## src/rtl/mar_access_arbiter_if.sv

```systemverilog
// Requester and MAR-side signal bundle for the MAR access arbiter.
// Handshake: a requester raises *_req (with address/length stable) and holds it until *_gnt rises; gnt then stays high for the whole access, and *_valid/dma_done are single-cycle pulses with no back-pressure.
interface mar_access_arbiter_if #(
  parameter int ADDR_W = 16,
  parameter int LEN_W  = 8
);
  logic              cpu_req;
  logic [ADDR_W-1:0] cpu_addr;
  logic              cpu_gnt;
  logic              cpu_valid;
  logic              dma_req;
  logic [ADDR_W-1:0] dma_addr;
  logic [LEN_W-1:0]  dma_len;
  logic              dma_gnt;
  logic              dma_valid;
  logic              dma_done;
  logic [ADDR_W-1:0] mar_data;
  logic              mar_load;
  logic              mar_inc;
  logic              busy;

  modport slave (
    input  cpu_req, cpu_addr, dma_req, dma_addr, dma_len,
    output cpu_gnt, cpu_valid, dma_gnt, dma_valid, dma_done,
           mar_data, mar_load, mar_inc, busy
  );

  modport master (
    output cpu_req, cpu_addr, dma_req, dma_addr, dma_len,
    input  cpu_gnt, cpu_valid, dma_gnt, dma_valid, dma_done,
           mar_data, mar_load, mar_inc, busy
  );
endinterface

```

## src/rtl/mar_access_arbiter.sv

```systemverilog
// Round-robin owner of the shared memory address register: CPU single-word accesses vs DMA bursts.
// Every output is registered; the next-output logic is derived from the next state and counters.
module mar_access_arbiter #(
  parameter int ADDR_W  = 16,
  parameter int LEN_W   = 8,
  parameter int RAM_LAT = 1
) (
  input  logic                 Clk,
  input  logic                 Rst_n,
  mar_access_arbiter_if.slave  bus,
  output logic [1:0]           o_dbg_state
);

  localparam int WAIT_W = (RAM_LAT > 1) ? $clog2(RAM_LAT) : 1;
  localparam logic [WAIT_W-1:0] WAIT_RELOAD = WAIT_W'(RAM_LAT - 1);

  typedef enum logic [1:0] {
    S_IDLE = 2'd0,
    S_LOAD = 2'd1,
    S_BEAT = 2'd2,
    S_DONE = 2'd3
  } state_t;

  state_t            r_state, w_state_nx;
  logic [WAIT_W-1:0] r_wait, w_wait_nx;
  logic [LEN_W-1:0]  r_remain, w_remain_nx;
  logic              r_owner_dma, w_owner_nx;
  logic              w_pick_dma;

  logic [ADDR_W-1:0] r_mar_data, w_mar_data_nx;
  logic              r_cpu_gnt, r_cpu_valid, r_dma_gnt, r_dma_valid, r_dma_done;
  logic              r_mar_load, r_mar_inc, r_busy;
  logic              w_fire_nx;

  always_comb begin
    w_state_nx    = r_state;
    w_wait_nx     = r_wait;
    w_remain_nx   = r_remain;
    w_owner_nx    = r_owner_dma;
    w_mar_data_nx = r_mar_data;
    w_pick_dma    = 1'b0;
    case (r_state)
      S_IDLE: begin
        w_mar_data_nx = '0;
        if (bus.cpu_req || bus.dma_req) begin
          // On a tie the requester that did not own the MAR last time wins.
          w_pick_dma    = bus.dma_req && (!bus.cpu_req || !r_owner_dma);
          w_owner_nx    = w_pick_dma;
          w_mar_data_nx = w_pick_dma ? bus.dma_addr : bus.cpu_addr;
          w_remain_nx   = !w_pick_dma ? LEN_W'(1)
                        : (bus.dma_len == '0) ? LEN_W'(1) : bus.dma_len;
          w_state_nx    = S_LOAD;
        end
      end
      S_LOAD: begin
        w_state_nx = S_BEAT;
        w_wait_nx  = WAIT_RELOAD;
      end
      S_BEAT: begin
        if (r_wait != '0) begin
          w_wait_nx = r_wait - WAIT_W'(1);
        end else begin
          w_remain_nx = r_remain - LEN_W'(1);
          if (r_remain == LEN_W'(1)) begin
            w_state_nx = S_DONE;
          end else begin
            w_wait_nx = WAIT_RELOAD;
          end
        end
      end
      S_DONE: begin
        w_state_nx    = S_IDLE;
        w_mar_data_nx = '0;
      end
      default: w_state_nx = S_IDLE;
    endcase
  end

  // A beat completes in the cycle whose wait count is zero; remain still holds the pre-beat count.
  assign w_fire_nx = (w_state_nx == S_BEAT) && (w_wait_nx == '0);

  always_ff @(posedge Clk) begin
    if (!Rst_n) begin
      r_state     <= S_IDLE;
      r_wait      <= '0;
      r_remain    <= '0;
      r_owner_dma <= 1'b1;
      r_mar_data  <= '0;
      r_cpu_gnt   <= 1'b0;
      r_cpu_valid <= 1'b0;
      r_dma_gnt   <= 1'b0;
      r_dma_valid <= 1'b0;
      r_dma_done  <= 1'b0;
      r_mar_load  <= 1'b0;
      r_mar_inc   <= 1'b0;
      r_busy      <= 1'b0;
    end else begin
      r_state     <= w_state_nx;
      r_wait      <= w_wait_nx;
      r_remain    <= w_remain_nx;
      r_owner_dma <= w_owner_nx;
      r_mar_data  <= w_mar_data_nx;
      r_cpu_gnt   <= (w_state_nx != S_IDLE) && !w_owner_nx;
      r_dma_gnt   <= (w_state_nx != S_IDLE) && w_owner_nx;
      r_cpu_valid <= w_fire_nx && !w_owner_nx;
      r_dma_valid <= w_fire_nx && w_owner_nx;
      r_mar_inc   <= w_fire_nx && (w_remain_nx != LEN_W'(1));
      r_mar_load  <= (w_state_nx == S_LOAD);
      r_dma_done  <= (w_state_nx == S_DONE) && w_owner_nx;
      r_busy      <= (w_state_nx != S_IDLE);
    end
  end

  assign bus.cpu_gnt   = r_cpu_gnt;
  assign bus.cpu_valid = r_cpu_valid;
  assign bus.dma_gnt   = r_dma_gnt;
  assign bus.dma_valid = r_dma_valid;
  assign bus.dma_done  = r_dma_done;
  assign bus.mar_data  = r_mar_data;
  assign bus.mar_load  = r_mar_load;
  assign bus.mar_inc   = r_mar_inc;
  assign bus.busy      = r_busy;
  assign o_dbg_state   = r_state;

endmodule

```

## src/flat_wrapper.sv

```systemverilog
// flat-port wrapper written by rule: the top's interface ports become plain ports
module mar_access_arbiter_flat 
#(
  parameter int ADDR_W  = 16,
  parameter int LEN_W   = 8,
  parameter int RAM_LAT = 1
)
  (Clk, Rst_n, o_dbg_state, bus_cpu_req, bus_cpu_addr, bus_dma_req, bus_dma_addr, bus_dma_len, bus_cpu_gnt, bus_cpu_valid, bus_dma_gnt, bus_dma_valid, bus_dma_done, bus_mar_data, bus_mar_load, bus_mar_inc, bus_busy);
  mar_access_arbiter_if #(.ADDR_W(ADDR_W), .LEN_W(LEN_W)) bus_i ();
  input  logic Clk;
  input  logic Rst_n;
  output logic [1:0] o_dbg_state;
  input wire logic [$bits(bus_i.cpu_req)-1:0] bus_cpu_req;
  input wire logic [$bits(bus_i.cpu_addr)-1:0] bus_cpu_addr;
  input wire logic [$bits(bus_i.dma_req)-1:0] bus_dma_req;
  input wire logic [$bits(bus_i.dma_addr)-1:0] bus_dma_addr;
  input wire logic [$bits(bus_i.dma_len)-1:0] bus_dma_len;
  output wire logic [$bits(bus_i.cpu_gnt)-1:0] bus_cpu_gnt;
  output wire logic [$bits(bus_i.cpu_valid)-1:0] bus_cpu_valid;
  output wire logic [$bits(bus_i.dma_gnt)-1:0] bus_dma_gnt;
  output wire logic [$bits(bus_i.dma_valid)-1:0] bus_dma_valid;
  output wire logic [$bits(bus_i.dma_done)-1:0] bus_dma_done;
  output wire logic [$bits(bus_i.mar_data)-1:0] bus_mar_data;
  output wire logic [$bits(bus_i.mar_load)-1:0] bus_mar_load;
  output wire logic [$bits(bus_i.mar_inc)-1:0] bus_mar_inc;
  output wire logic [$bits(bus_i.busy)-1:0] bus_busy;
  assign bus_i.cpu_req = bus_cpu_req;
  assign bus_i.cpu_addr = bus_cpu_addr;
  assign bus_i.dma_req = bus_dma_req;
  assign bus_i.dma_addr = bus_dma_addr;
  assign bus_i.dma_len = bus_dma_len;
  assign bus_cpu_gnt = bus_i.cpu_gnt;
  assign bus_cpu_valid = bus_i.cpu_valid;
  assign bus_dma_gnt = bus_i.dma_gnt;
  assign bus_dma_valid = bus_i.dma_valid;
  assign bus_dma_done = bus_i.dma_done;
  assign bus_mar_data = bus_i.mar_data;
  assign bus_mar_load = bus_i.mar_load;
  assign bus_mar_inc = bus_i.mar_inc;
  assign bus_busy = bus_i.busy;
  mar_access_arbiter #(.ADDR_W(ADDR_W), .LEN_W(LEN_W), .RAM_LAT(RAM_LAT)) u_core (.Clk(Clk), .Rst_n(Rst_n), .bus(bus_i), .o_dbg_state(o_dbg_state));
endmodule
```

## config.mk

```make
export PLATFORM = ihp-sg13g2
export DESIGN_NAME = mar_access_arbiter_flat
export DESIGN_NICKNAME = d
export VERILOG_FILES = /design/src/rtl/mar_access_arbiter_if.sv /design/src/rtl/mar_access_arbiter.sv /design/src/flat_wrapper.sv
export SDC_FILE = /design/constraint.sdc
export NUM_CORES = 1
export LEC_CHECK = 0
export BUFFER_PORTS_ARGS = -buffer_cell sg13g2_buf_2
export CAP_MARGIN = 25
export CORE_MARGIN = 24
export CORE_UTILIZATION = 52
export CTS_BUF_LIST = sg13g2_buf_2 sg13g2_buf_4 sg13g2_buf_8
export DETAILED_ROUTE_END_ITERATION = 8
export HOLD_SLACK_MARGIN = 0.03
export PLACE_DENSITY_LB_ADDON = 0.12
export SETUP_SLACK_MARGIN = 0.5
export SYNTH_ARGS = -nofsm -noshare
export SYNTH_HDL_FRONTEND = slang
export SYNTH_SLANG_ARGS = --single-unit
```

## constraint.sdc

```tcl
create_clock -name Clk -period 1.7 [get_ports Clk]
set_clock_uncertainty 0.1 [all_clocks]
set_input_delay 0.34 -clock Clk [delete_from_list [all_inputs] [get_ports Clk]]
set_output_delay 0.34 -clock Clk [all_outputs]
set_load 0.02 [all_outputs]
```

## ihp-sg13g2_excerpts/config.mk

```make
# Excerpt of ihp-sg13g2/config.mk
# A value set with ?= is a default, which the design's own settings replace.
export DONT_USE_CELLS += \
sg13g2_lgcp_1 \
sg13g2_sighold \
sg13g2_slgcp_1 \
sg13g2_dfrbp_2
export MIN_ROUTING_LAYER    ?= Metal2
export MAX_ROUTING_LAYER    ?= Metal5
```

## ihp-sg13g2_excerpts/tech.lef

```lef
# Excerpt of ihp-sg13g2/lef/sg13g2_tech.lef
LAYER Metal1
  TYPE ROUTING ;
  DIRECTION HORIZONTAL ;
  PITCH 0.42 ;
  WIDTH 0.16 ;
END Metal1
LAYER Metal2
  TYPE ROUTING ;
  DIRECTION VERTICAL ;
  PITCH 0.48 ;
  WIDTH 0.20 ;
END Metal2
LAYER Metal3
  TYPE ROUTING ;
  DIRECTION HORIZONTAL ;
  PITCH 0.42 ;
  WIDTH 0.20 ;
END Metal3
LAYER Metal4
  TYPE ROUTING ;
  DIRECTION VERTICAL ;
  PITCH 0.48 ;
  WIDTH 0.20 ;
END Metal4
LAYER Metal5
  TYPE ROUTING ;
  DIRECTION HORIZONTAL ;
  PITCH 0.42 ;
  WIDTH 0.20 ;
END Metal5
# Excerpt of ihp-sg13g2/lef/sg13g2_stdcell.lef
SITE CoreSite
  CLASS CORE ;
  SIZE 0.48 BY 3.78 ;
END CoreSite
```

## ihp-sg13g2_excerpts/setRC.tcl

```tcl
# Excerpt of ihp-sg13g2/setRC.tcl
# Resistance in kohm and capacitance in pF, per um of wire. Final timing uses extracted values instead.
set_layer_rc -layer Metal2 -resistance 2.53519E-03 -capacitance 1.69121E-04
set_layer_rc -layer Metal3 -resistance 1.54329E-03 -capacitance 1.82832E-04
set_layer_rc -layer Metal4 -resistance 6.31424E-04 -capacitance 1.66454E-04
set_layer_rc -layer Metal5 -resistance 6.84051E-04 -capacitance 8.57431E-05
set_wire_rc -signal -resistance 2.07259E-03 -capacitance 1.73072E-04
set_wire_rc -clock -resistance 2.48603E-03 -capacitance 1.44812E-04
```

## ihp-sg13g2_excerpts/cells.lib

```liberty
/* Parts of the Liberty data used for synthesis and timing (excerpt, values as in the source).
   Cells: for some kinds of gate, the type with the most instances after synthesis of the first run.
   Some cells of the worst setup path after layout of the first run are included. Some of that
   path's arcs have their delay table, in full. Everything else is left out. */
/* ihp-sg13g2/lib/sg13g2_stdcell_typ_1p20V_25C.lib */
library (sg13g2_stdcell_typ_1p20V_25C) {
  delay_model : table_lookup;
  capacitive_load_unit (1,pf);
  leakage_power_unit : "1pW";
  time_unit : "1ns";
  voltage_unit : "1V";
  nom_temperature : 25;
  nom_voltage : 1.2;
  operating_conditions (sg13g2_stdcell_typ_1p20V_25C) {
    process : 1;
    temperature : 25;
    voltage : 1.2;
  }
  lu_table_template (TIMING_DELAY_7x7ds1) {
    variable_1 : input_net_transition;
    variable_2 : total_output_net_capacitance;
  }
  cell (sg13g2_a22oi_1) {
    area : 10.8486;
    cell_leakage_power : 138.865;
    pin (Y) {
      direction : "output";
      function : "!((A1*A2)+(B1*B2))";
      max_capacitance : 0.3;
    }
    pin (A1) {
      direction : "input";
      capacitance : 0.00310361;
    }
    pin (A2) {
      direction : "input";
      capacitance : 0.00309569;
    }
    pin (B1) {
      direction : "input";
      capacitance : 0.00303787;
    }
    pin (B2) {
      direction : "input";
      capacitance : 0.00301539;
    }
  }
  cell (sg13g2_buf_8) {
    area : 23.5872;
    pin (X) {
      direction : "output";
      function : "A";
      max_capacitance : 2.4;
      timing () {
        related_pin : "A";
        timing_sense : positive_unate;
        timing_type : combinational;
        cell_rise (TIMING_DELAY_7x7ds1) {
          index_1 ("0.0186, 0.0966, 0.174, 0.3294, 0.6408, 1.263, 2.5074");
          index_2 ("0.001, 0.1872, 0.312, 0.5184, 0.864, 1.44, 2.4");
          values ( \
            "0.0558704, 0.128711, 0.172578, 0.244419, 0.365035, 0.565099, 0.898737", \
            "0.0936785, 0.167695, 0.211413, 0.283443, 0.403843, 0.604508, 0.938082", \
            "0.118276, 0.194256, 0.23788, 0.309986, 0.430223, 0.630608, 0.964049", \
            "0.153844, 0.234287, 0.277558, 0.348997, 0.468887, 0.668695, 1.00243", \
            "0.202884, 0.292883, 0.335451, 0.406911, 0.526009, 0.725633, 1.05896", \
            "0.269509, 0.377137, 0.419155, 0.489546, 0.608051, 0.806617, 1.13888", \
            "0.359444, 0.487487, 0.536873, 0.606497, 0.725066, 0.923544, 1.25452" \
          );
        }
      }
    }
    pin (A) {
      direction : "input";
      capacitance : 0.00856578;
    }
  }
  cell (sg13g2_dfrbpq_1) {
    area : 48.9888;
    cell_leakage_power : 510.516;
    pin (Q) {
      direction : "output";
      function : "IQ";
      max_capacitance : 0.3;
    }
    pin (CLK) {
      direction : "input";
      capacitance : 0.00276968;
    }
    pin (D) {
      direction : "input";
      capacitance : 0.00141962;
    }
    pin (RESET_B) {
      direction : "input";
      capacitance : 0.00508666;
    }
    ff (IQ,IQN) {
      clear : "RESET_B'";
      clocked_on : "CLK";
      next_state : "D";
    }
  }
  cell (sg13g2_inv_1) {
    area : 5.4432;
    cell_leakage_power : 63.0032;
    pin (Y) {
      direction : "output";
      function : "!(A)";
      max_capacitance : 0.3;
    }
    pin (A) {
      direction : "input";
      capacitance : 0.00286745;
    }
  }
  cell (sg13g2_mux2_1) {
    area : 18.144;
    cell_leakage_power : 246.339;
    pin (X) {
      direction : "output";
      function : "(!S*A0)+(S*A1)";
      max_capacitance : 0.3;
    }
    pin (A0) {
      direction : "input";
      capacitance : 0.00278055;
    }
    pin (A1) {
      direction : "input";
      capacitance : 0.00288461;
    }
    pin (S) {
      direction : "input";
      capacitance : 0.00505031;
    }
  }
  cell (sg13g2_nor4_2) {
    area : 21.7728;
    pin (Y) {
      direction : "output";
      function : "!(A+B+C+D)";
      max_capacitance : 0.6;
      timing () {
        related_pin : "C";
        timing_sense : negative_unate;
        timing_type : combinational;
        cell_fall (TIMING_DELAY_7x7ds1) {
          index_1 ("0.0186, 0.0966, 0.174, 0.3294, 0.6408, 1.263, 2.5074");
          index_2 ("0.001, 0.0468, 0.078, 0.1296, 0.216, 0.36, 0.6");
          values ( \
            "0.0275481, 0.0803355, 0.11506, 0.172353, 0.268342, 0.427584, 0.693231", \
            "0.0563988, 0.127426, 0.164539, 0.222797, 0.318519, 0.477956, 0.743689", \
            "0.0725338, 0.163737, 0.206705, 0.269577, 0.367603, 0.527173, 0.792734", \
            "0.0937531, 0.218597, 0.27262, 0.348712, 0.458127, 0.6236, 0.890092", \
            "0.120818, 0.298236, 0.372583, 0.47204, 0.608102, 0.79967, 1.08326", \
            "0.151237, 0.408192, 0.514596, 0.651285, 0.836147, 1.08047, 1.41856", \
            "0.178892, 0.543418, 0.701357, 0.902814, 1.15899, 1.49804, 1.93899" \
          );
        }
      }
    }
    pin (A) {
      direction : "input";
      capacitance : 0.00575888;
    }
    pin (B) {
      direction : "input";
      capacitance : 0.00571716;
    }
    pin (C) {
      direction : "input";
      capacitance : 0.00567206;
    }
    pin (D) {
      direction : "input";
      capacitance : 0.00553397;
    }
  }
}
```

# Yosys cells after proc, flatten, opt, wreduce, memory -nomap -nowiden
# Cells that the tools add are included.
[totals]
word_cells = 57
output_inout_bits = 26
register_bits = 36
[op_classes]
n_eq_ne = 8
muxes = 16
bitwise_logic = 1
n_reduce_logical = 17
add_sub_neg = 2
[op_table]
columns = ["cell", "count"]
rows = [
  ["$mux 16", 2],
  ["$mux 8", 4],
  ["$pmux 16 s2", 1],
  ["$pmux 8 s2", 1],
  ["$eq 2x2->1 const B", 4],
  ["$eq 8x1->1 const B", 1],
  ["$logic_and 1x1->1", 8],
  ["$logic_not 8->1", 1],
  ["$ne 8x1->1 const B", 1],
  ["$pmux 2 s4", 1],
  ["$sub 8x1->8 const B", 1],
  ["$mux 2", 3],
  ["$eq 2x1->1 const B", 2],
  ["$reduce_bool 2->1", 2],
  ["$logic_not 1->1", 3],
  ["$mux 1", 3],
  ["$logic_not 2->1", 1],
  ["$logic_or 1x1->1", 2],
  ["$pmux 1 s2", 1],
  ["$not 1->1", 1],
  ["$sub 1x1->1 const B", 1],
]

# Depth between registers and ports, before layout
# Gate-level depths: netlist of the first run.
[logic_depth]
depth_word = 8
depth_mapped = 7
mapped_depth_nobuf = 6

# Worst setup path after synthesis of the first run
# Ideal clock, no wire load.
[synth_timing]
path_kind = "flip-flop to flip-flop"
start = "register u_core.r_state[1], in the netlist u_core.o_dbg_state[1]"
end = "register u_core.r_mar_inc, in the netlist u_core.bus.mar_inc"
setup_time_ps = 128
path_stages_with_launch = 7
period_less_slack_ps = 1330
n_path_buf = 0
arrival_time_ps = 1103
slack_ps = 370
path_cell_list = "dfrbpq_1 nor2b_2 nand4_1 mux2_1 nand2_1 nor4_1 a21oi_1"
[synth_between]
elab_chain_cells = 6
elab_cells_between_ends = 15
classes_between = "5 x eq/ne; 6 x mux; 1 x bitwise; 3 x reduce/logical"
[synth_rtl]
columns = ["item", "line_no", "text"]
rows = [
  ["start, declared", "mar_access_arbiter.sv:24", "state_t r_state, w_state_nx;"],
  ["start signal, assigned", "mar_access_arbiter.sv:98", "r_state <= w_state_nx;"],
  ["$mux 2", "mar_access_arbiter.sv:64", "if (r_remain == LEN_W'(1)) begin"],
  ["$mux 2", "mar_access_arbiter.sv:60", "if (r_wait != '0) begin"],
  ["$pmux 2 s4", "mar_access_arbiter.sv:42", "case (r_state)"],
  ["$eq 2x2->1", "mar_access_arbiter.sv:80", "assign w_fire_nx = (w_state_nx == S_BEAT) && (w_wait_nx == '0);"],
  ["$logic_and 1x1->1", "mar_access_arbiter.sv:80", ""],
  ["$logic_and 1x1->1 (*)", "mar_access_arbiter.sv:107", "r_mar_inc <= w_fire_nx && (w_remain_nx != LEN_W'(1));"],
  ["end signal, assigned", "mar_access_arbiter.sv:107", ""],
  ["end, declared", "mar_access_arbiter.sv:32", "logic r_mar_load, r_mar_inc, r_busy;"],
]
# Mark *: on every way between the ends. The rest lies on a longest branch, timed or not.
# A chain may end at the register's enable or synchronous reset.

# Worst setup path after layout of the first run
# Same ends and word-level chain as after synthesis.

# Cells and area after synthesis of the first run, for the excerpt's cell types
[synth_cell_usage]
columns = ["lib_cell", "count", "total_area_um2"]
rows = [
  ["dfrbpq_1", 36, 1763.6],
  ["inv_1", 25, 136.1],
  ["mux2_1", 18, 326.6],
  ["a22oi_1", 17, 184.4],
  ["buf_8", 1, 23.6],
  ["nor4_2", 1, 21.8],
  ["types not in the excerpt (24)", 86, 811.0],
  ["all cells", 184, 3267.1],
]

# Cell delays on the worst setup path of the routed design of the first run
# Extracted parasitics: loads include the wires, and delays are computed at the effective capacitance, not at the whole load.
[layout_path_start]
path_kind = "flip-flop to flip-flop"
launch_clock_arrival_ns = 0.2122
[layout_path_arcs]
columns = ["lib_cell", "arc", "edges", "wire_delay_in_ns", "input_slew_ns", "output_load_pF", "cell_delay_ns", "out_arrival_ns"]
rows = [
  ["dfrbpq_2", "CLK -> Q", "rise -> rise", 0.0000, 0.0384, 0.0234, 0.2119, 0.4241],
  ["nor2b_2", "B_N -> Y", "rise -> rise", 0.0002, 0.0592, 0.0151, 0.1400, 0.5643],
  ["buf_8", "A -> X", "rise -> rise", 0.0001, 0.0849, 0.0217, 0.0962, 0.6606],
  ["nand4_1", "B -> Y", "rise -> fall", 0.0001, 0.0269, 0.0137, 0.1748, 0.8356],
  ["buf_1", "A -> X", "fall -> fall", 0.0001, 0.1883, 0.0064, 0.1221, 0.9578],
  ["buf_1", "A -> X", "fall -> fall", 0.0001, 0.0346, 0.0047, 0.0686, 1.0264],
  ["buf_1", "A -> X", "fall -> fall", 0.0001, 0.0247, 0.0054, 0.0660, 1.0925],
  ["buf_1", "A -> X", "fall -> fall", 0.0001, 0.0262, 0.0036, 0.0623, 1.1549],
  ["nand3_1", "A -> Y", "fall -> rise", 0.0000, 0.0215, 0.0146, 0.0657, 1.2206],
  ["nor4_2", "C -> Y", "rise -> fall", 0.0001, 0.0846, 0.0062, 0.0598, 1.2805],
  ["a21oi_1", "A1 -> Y", "fall -> rise", 0.0001, 0.0473, 0.0036, 0.0722, 1.3528],
]
[layout_capture]
arrival_time_ns = 1.3528
required_ns = 1.6928
slack_ns = 0.3400

==> results of run 1 <==
## per-stage QoR
step	hold WS, ns	util	cells
floorplan	0.197	-	219
global placement	0.204	0.695	293
detailed placement	0.207	0.695	293
CTS	0.203	0.752	321
global route	0.202	0.770	329
finish	0.206	0.770	329
## cell usage after synthesis (all sizes together), types with 2 or more instances
library cell and number:
a21oi 7, a221oi 3, a22oi 17, and2 8, and3 2, buf 6
dfrbpq 36, inv 25, mux2 18, nand2 9, nand3 10, nand4 5
nor2 15, nor3 5, nor4 4, o21ai 5, or2 2
## power by group
part	internal (µW)	switching, µW
clock network	223	197
logic	237	284
registers	1290	52.4
## state kept, by name, summed over array words and instances, names as in the netlist
signal and count:
u_core.bus.mar_inc 1, u_core.bus.dma_valid 1, u_core.bus.mar_load 1, u_core.bus.cpu_gnt 1
u_core.bus.dma_done 1, u_core.bus.dma_gnt 1, u_core.o_dbg_state 2, u_core.bus.mar_data 16
u_core.bus.busy 1, u_core.r_remain 8, u_core.bus.cpu_valid 1, u_core.r_wait 1
u_core.r_owner_dma 1
## cell families after synthesis
kind of cell           Yosys count  synth area share
AO/OA/AOI/OAI                   33             0.107
buffers and inverters           31            0.0633
multiplexers                    18             0.100
AND/OR/NAND/NOR                 64             0.183
XOR/XNOR                         1           0.00444
flip-flops                      36             0.540
other                            1           0.00222
## metal layers
metal	GRT usage	wire length (µm)
Metal5	0	0
Metal4	0.00585	527
Metal2	0.180	4490
Metal3	0.0946	3150
## timing repair
action	in CTS	in global routing
setup buffers	13	8
resized for setup	11	13
setup endpoints to repair	23	24
pin swaps	5	10
## final cells by class
| cell class | instances | area [µm²] |
|---|---|---|
| inverters | 25 | 136 |
| clock buffers | 11 | 149 |
| flip-flops and latches | 36 | 1770 |
| clock inverters | 4 | 21.8 |
| multi-input cells | 116 | 1360 |
| repair buffers | 101 | 916 |
| tie cells | 36 | 261 |
| fillers | 267 | 1380 |
## worst max-delay path by stage
| stage | startpoint | end | slack, ns | cells past startpoint |
|---|---|---|---|---|
| final | u_core.o_dbg_state[1] | u_core.bus.mar_inc | 0.34 | 10 |
| after global routing | u_core.o_dbg_state[0] | u_core.bus.mar_inc | 0.29 | 10 |
| after CTS | u_core.o_dbg_state[0] | u_core.bus.mar_inc | 0.44 | 10 |
| after detailed placement | bus_dma_len[5] | u_core.bus.mar_inc | 0.19 | 7 |
| after global placement | bus_dma_len[5] | u_core.bus.mar_inc | 0.15 | 7 |
| after floorplan | bus_dma_len[5] | u_core.bus.mar_inc | 0.45 | 6 |
==> run_results.csv, run 1 <==
group,metric,value,unit
synthesis,yosysWarnings,1,
critical_path,cp-start-kind,"flop",
final_layout,diodes,0,
synthesis,syn_area_per_cell,17.8,µm²
power,p_leak,0.114,µW
critical_path,end_kind,"flop",
clocking,clkTransAtPathRegs,0.04,ns
clocking,clk_latency,0.22,ns
floorplanning,die_h,127,µm
floorplanning,fp.dieW,127,µm
synthesis,yosysTopAreaCell,"dfrbpq_1",
grt,grt_usage,0.0673,
placement,finalWeightedCongestion,0.538,
power,powerDensity,496,mW/mm²
critical_path,cp_top_family,"simple AND/OR/NAND/NOR gates",
critical_path,required,1.69,ns
floorplanning,start_util,0.546,
detailed_routing,drt_iter0_drc,146,
placement,place_ws,0.188,ns
timing,rsz0062_at_grt,"yes",
detailed_routing,ant_nets,0,
detailed_routing,drc,0,
timing,fin_ws,0.340,ns
grt,grt_pass1_vias,1724,
synthesis,synth-seq-cells,36,
status,outcome,"finished clean",
placement,place_area,0.00416,mm²
synthesis,synth.top_cell.area_share,0.540,
worst_hold_path,whs_path_depth,2,
grt,overflow,0,
synthesis,syn_area,0.00327,mm²
clocking,postCtsHoldBufs,0,
grt,antenna_found_initial,0,
detailed_routing,wirelength,8170,µm
floorplanning,num_rows,20,
detailed_routing,first_pass_iters,4,
clocking,cts.sinks,36,
placement,port_buffers,69,
clocking,cts_made_buffers,9,
timing,fanout_violations,0,
critical_path,rr_worst_depth,10,
critical_path,crit_type,"reg -> reg",
detailed_routing,vias,1769,
synthesis,synth_area_leaders,"dfrbpq_1 54%, mux2_1 10%, a22oi_1 5.6%",
final_layout,post-route-cell-area,0.00461,mm²
critical_path,cp_cell_sequence,"nor2b_2 > buf_8 > nand4_1 > buf_1 > buf_1 > buf_1 > buf_1 > nand3_1 > nor4_2 > a21oi_1",
floorplanning,ios,70,
detailed_routing,vias_per_cell,5.38,
final_layout,final_layout_size_suffix_gt1_frac,0.328,
timing,finalCriticalPeriod,1.36,ns
clocking,clock-root-buffer,"buf_4",
clocking,ctsLongestPathBuffers,2,
timing,setup_viol,0,
worst_hold_path,worstHoldStart,"Rst_n",
final_layout,syn_to_final_growth,41.0,%
power,power,2290,µW
synthesis,ys.flop_type,"dfrbpq_1",
grt,grt_pass1_wl,11700,µm
grt,grt_max_degree,9,
final_layout,final_common_cell,"buf_2",
clocking,ctsHtreeMaxLevel,3,
timing,slew_headroom,0.905,
synthesis,syn_inst,184,
floorplanning,fp.dieArea,0.0162,mm²
worst_hold_path,holdPathEnd,"u_core.r_remain[3]",
synthesis,ys_seq_area_frac,0.540,
timing,maxSlewViolCount,0,
timing,fin_setup_tns,0,ns
detailed_routing,wl_per_cell,24.8,µm
final_layout,final_cell_mix,"76 x buf_2, 36 x tiehi, 33 x dfrbpq_1",
power,ir_drop,3.50,mV
critical_path,rrSetupSlack,0.34,ns
job,max_cap_violations,0,
final_layout,final_nets,369,
critical_path,path_max_fanout,5,
worst_hold_path,worst_hold_path_type,"in -> reg",
critical_path,critPathArrivalTime,1.35,ns
placement,dp_hpwl,6170,µm
timing,hold_viol,0,
timing,fmax,735,MHz
floorplanning,tap_cells,0,
critical_path,crit_slowest_cell,"dfrbpq_2",
critical_path,r2r-start,"u_core.o_dbg_state[1]",
timing,fin_crit_sh,0.800,
critical_path,cp_common_cell,"buf_1",
critical_path,critPathBufInv,5,
floorplanning,fp.coreArea,0.00599,mm²
critical_path,r2r_end,"u_core.bus.mar_inc",
clocking,cts_tree,"done",
critical_path,critPathMaxStageDelay,0.21,ns
timing,worst_pin_slew,0.238,ns
synthesis,synth.distinct_cells,30,
No activity file was read; power rests on OpenSTA's default activity.
==> run 2: changes to the inputs <==
==> constraint.sdc (replaced) <==
create_clock -name Clk -period 1.39 [get_ports Clk]
set_clock_uncertainty 0.1 [all_clocks]
set_input_delay 0.278 -clock Clk [delete_from_list [all_inputs] [get_ports Clk]]
set_output_delay 0.278 -clock Clk [all_outputs]
set_load 0.02 [all_outputs]
==> run 2 against run 1 <==
Effect of this change: global-route usage increased by 0.55 points; core utilization increased by 12 points; clock power increased by 33%; critical endpoint unchanged; non-clock buffer count increased by 29; highest routed layer unchanged; combinational power increased by 77%.
==> run_results.csv, run 2 (same netlist as run 1, synthesis figures left out) <==
group,metric,value,unit
worst_hold_path,worstHoldStart,"bus_dma_len[6]",
floorplanning,tap_cells,0,
power,clockPowerShare,0.177,
timing,rsz0062_at_grt,"yes",
timing,maxSlewViolCount,0,
detailed_routing,vias_per_cell,5.87,
final_layout,fin_util,0.892,
detailed_routing,wl_metal4,906,µm
power,p_int,2390,µW
final_layout,final_nets,398,
final_layout,final_layout_size_suffix_gt1_frac,0.404,
clocking,cts_tree,"done",
critical_path,critPathMaxStageDelay,0.22,ns
timing,fin_crit_sh,0.966,
critical_path,r2r-start,"u_core.o_dbg_state[1]",
power,ir_drop,8.22,mV
final_layout,largest_reg_flops,16,
detailed_routing,drt_iter0_drc,192,
grt,grt_max_degree,9,
worst_hold_path,holdPathEnd,"u_core.r_remain[6]",
timing,slew_headroom,0.919,
critical_path,critPathBufInv,1,
timing,fmax,745,MHz
critical_path,cp_top_family,"simple AND/OR/NAND/NOR gates",
detailed_routing,vias,2109,
final_layout,final_common_cell,"buf_2",
power,power,3150,µW
timing,setup_viol,0,
floorplanning,die_h,127,µm
clocking,cts_made_buffers,9,
clocking,postCtsHoldBufs,0,
detailed_routing,wl_metal2,5590,µm
placement,dp_hpwl,5870,µm
clocking,ctsLongestPathBuffers,2,
detailed_routing,first_pass_iters,4,
placement,place_area,0.00421,mm²
floorplanning,num_rows,20,
power,p_comb_frac,0.292,
timing,hold-worst-slack,0.135,ns
detailed_routing,wirelength,10000,µm
clocking,cts.sinks,36,
power,powerDensity,591,mW/mm²
power,p_leak,0.101,µW
placement,port_buffers,69,
final_layout,post-route-cell-area,0.00534,mm²
detailed_routing,ant_nets,0,
timing,worst_pin_slew,0.204,ns
floorplanning,fp.dieW,127,µm
timing,fanout_violations,0,
grt,antenna_found_initial,0,
final_layout,diodes,0,
grt,grt_usage,0.0728,
clocking,clk_latency,0.23,ns
clocking,ctsHtreeMaxLevel,3,
clocking,clock-root-buffer,"buf_4",
critical_path,r2r_end,"u_core.bus.mar_inc",
critical_path,crit_type,"reg -> reg",
floorplanning,fp.dieArea,0.0162,mm²
critical_path,cp-start-kind,"flop",
critical_path,rr_worst_depth,7,
worst_hold_path,whs_path_depth,3,
critical_path,required,1.39,ns
timing,finalCriticalPeriod,1.34,ns
clocking,clkTransAtPathRegs,0.05,ns
job,max_cap_violations,0,
grt,grt_pass1_wl,12400,µm
floorplanning,fp.coreArea,0.00599,mm²
grt,grt_pass1_vias,1850,
critical_path,end_kind,"flop",
worst_hold_path,worst_hold_path_type,"in -> reg",
critical_path,path_max_fanout,6,
critical_path,critPathArrivalTime,1.34,ns
power,p_switching,764,µW
final_layout,final_cell_mix,"58 x buf_2, 41 x buf_1, 36 x tiehi",
timing,hold_viol,0,
detailed_routing,drc,0,
floorplanning,ios,70,
power,swShare,0.242,
critical_path,cp_cell_sequence,"nor2b_2 > buf_2 > and2_1 > a221oi_1 > nand4_1 > nor4_2 > a21oi_1",
status,outcome,"finished clean",
detailed_routing,wl_per_cell,27.9,µm
floorplanning,start_util,0.546,
placement,finalWeightedCongestion,0.542,
detailed_routing,metal3_wirelength,3510,µm
critical_path,rrSetupSlack,0.05,ns
critical_path,crit_slowest_cell,"dfrbpq_2",
power,sequentialPowerShare,0.531,
final_layout,syn_to_final_growth,63.4,%
grt,overflow,0,
run 2: cell count changes in the layout (fill, tap and decap cells not counted), moves of 17 or more:
| cell | previous run | this run |
|---|---|---|
| buf_8 | 3 | 33 |
| dfrbpq_1 | 33 | 14 |
| dfrbpq_2 | 3 | 22 |
| buf_2 | 76 | 58 |
| buf_1 | 24 | 41 |
run 2: final cells by class:
type,count,area (µm²)
fillers,167,650
clock buffers,12,158
repair buffers,130,1590
multi-input cells,116,1370
inverters,25,138
clock inverters,4,21.8
flip-flops and latches,36,1800
tie cells,36,261
run 2: power groups by stage:
stage | sequential (µW) | clock (µW) | combinational [µW]
floorplan | 1700 | 0 | 326
global placement | 1650 | 0 | 545
detailed placement | 1650 | 0 | 551
CTS | 1670 | 548 | 737
global route | 1680 | 611 | 982
finish | 1680 | 557 | 922
run 2: what timing repair did:
action,4_1_cts,5_1_grt
pin swaps,14,29
gates resized for setup,50,32
setup buffers,27,21
endpoints found under the setup margin,56,62
run 2: through the flow:
step	instances	setup TNS, ns	setup slack (ns)
CTS	338	0	0.148
floorplan	219	0	0.159
global route	359	-0.0292	-0.0292
global placement	295	0	0.0301
finish	359	0	0.0476
detailed placement	295	-0.0329	-0.0329
run 2: layer usage:
metal,part of all wire,vias up,track usage
Metal3,0.35,160,0.0942
Metal5,0,-,0
Metal4,0.091,0,0.00409
Metal1,-,984,-
Metal2,0.56,965,0.207
run 2: tightest hold or removal path: cells and delay by family:
family	cells	cell delay [ns]
buffers and inverters	1	0.07
and+or+nand+nor	1	0.04
AOI/OAI and AO/OA	1	0.05
run 2: worst max path at each step:
stage / from / end / slack [ns] / cells past startpoint
floorplan: u_core.o_dbg_state[1] / u_core.bus.mar_inc / 0.16 / 6
global placement: bus_dma_len[5] / u_core.bus.mar_inc / 0.03 / 7
detailed placement: bus_dma_len[5] / u_core.bus.mar_inc / -0.03 / 7
CTS: u_core.o_dbg_state[1] / u_core.bus.mar_inc / 0.15 / 7
global route: u_core.r_wait / u_core.bus.mar_inc / -0.03 / 6
finish: u_core.o_dbg_state[1] / u_core.bus.mar_inc / 0.05 / 7
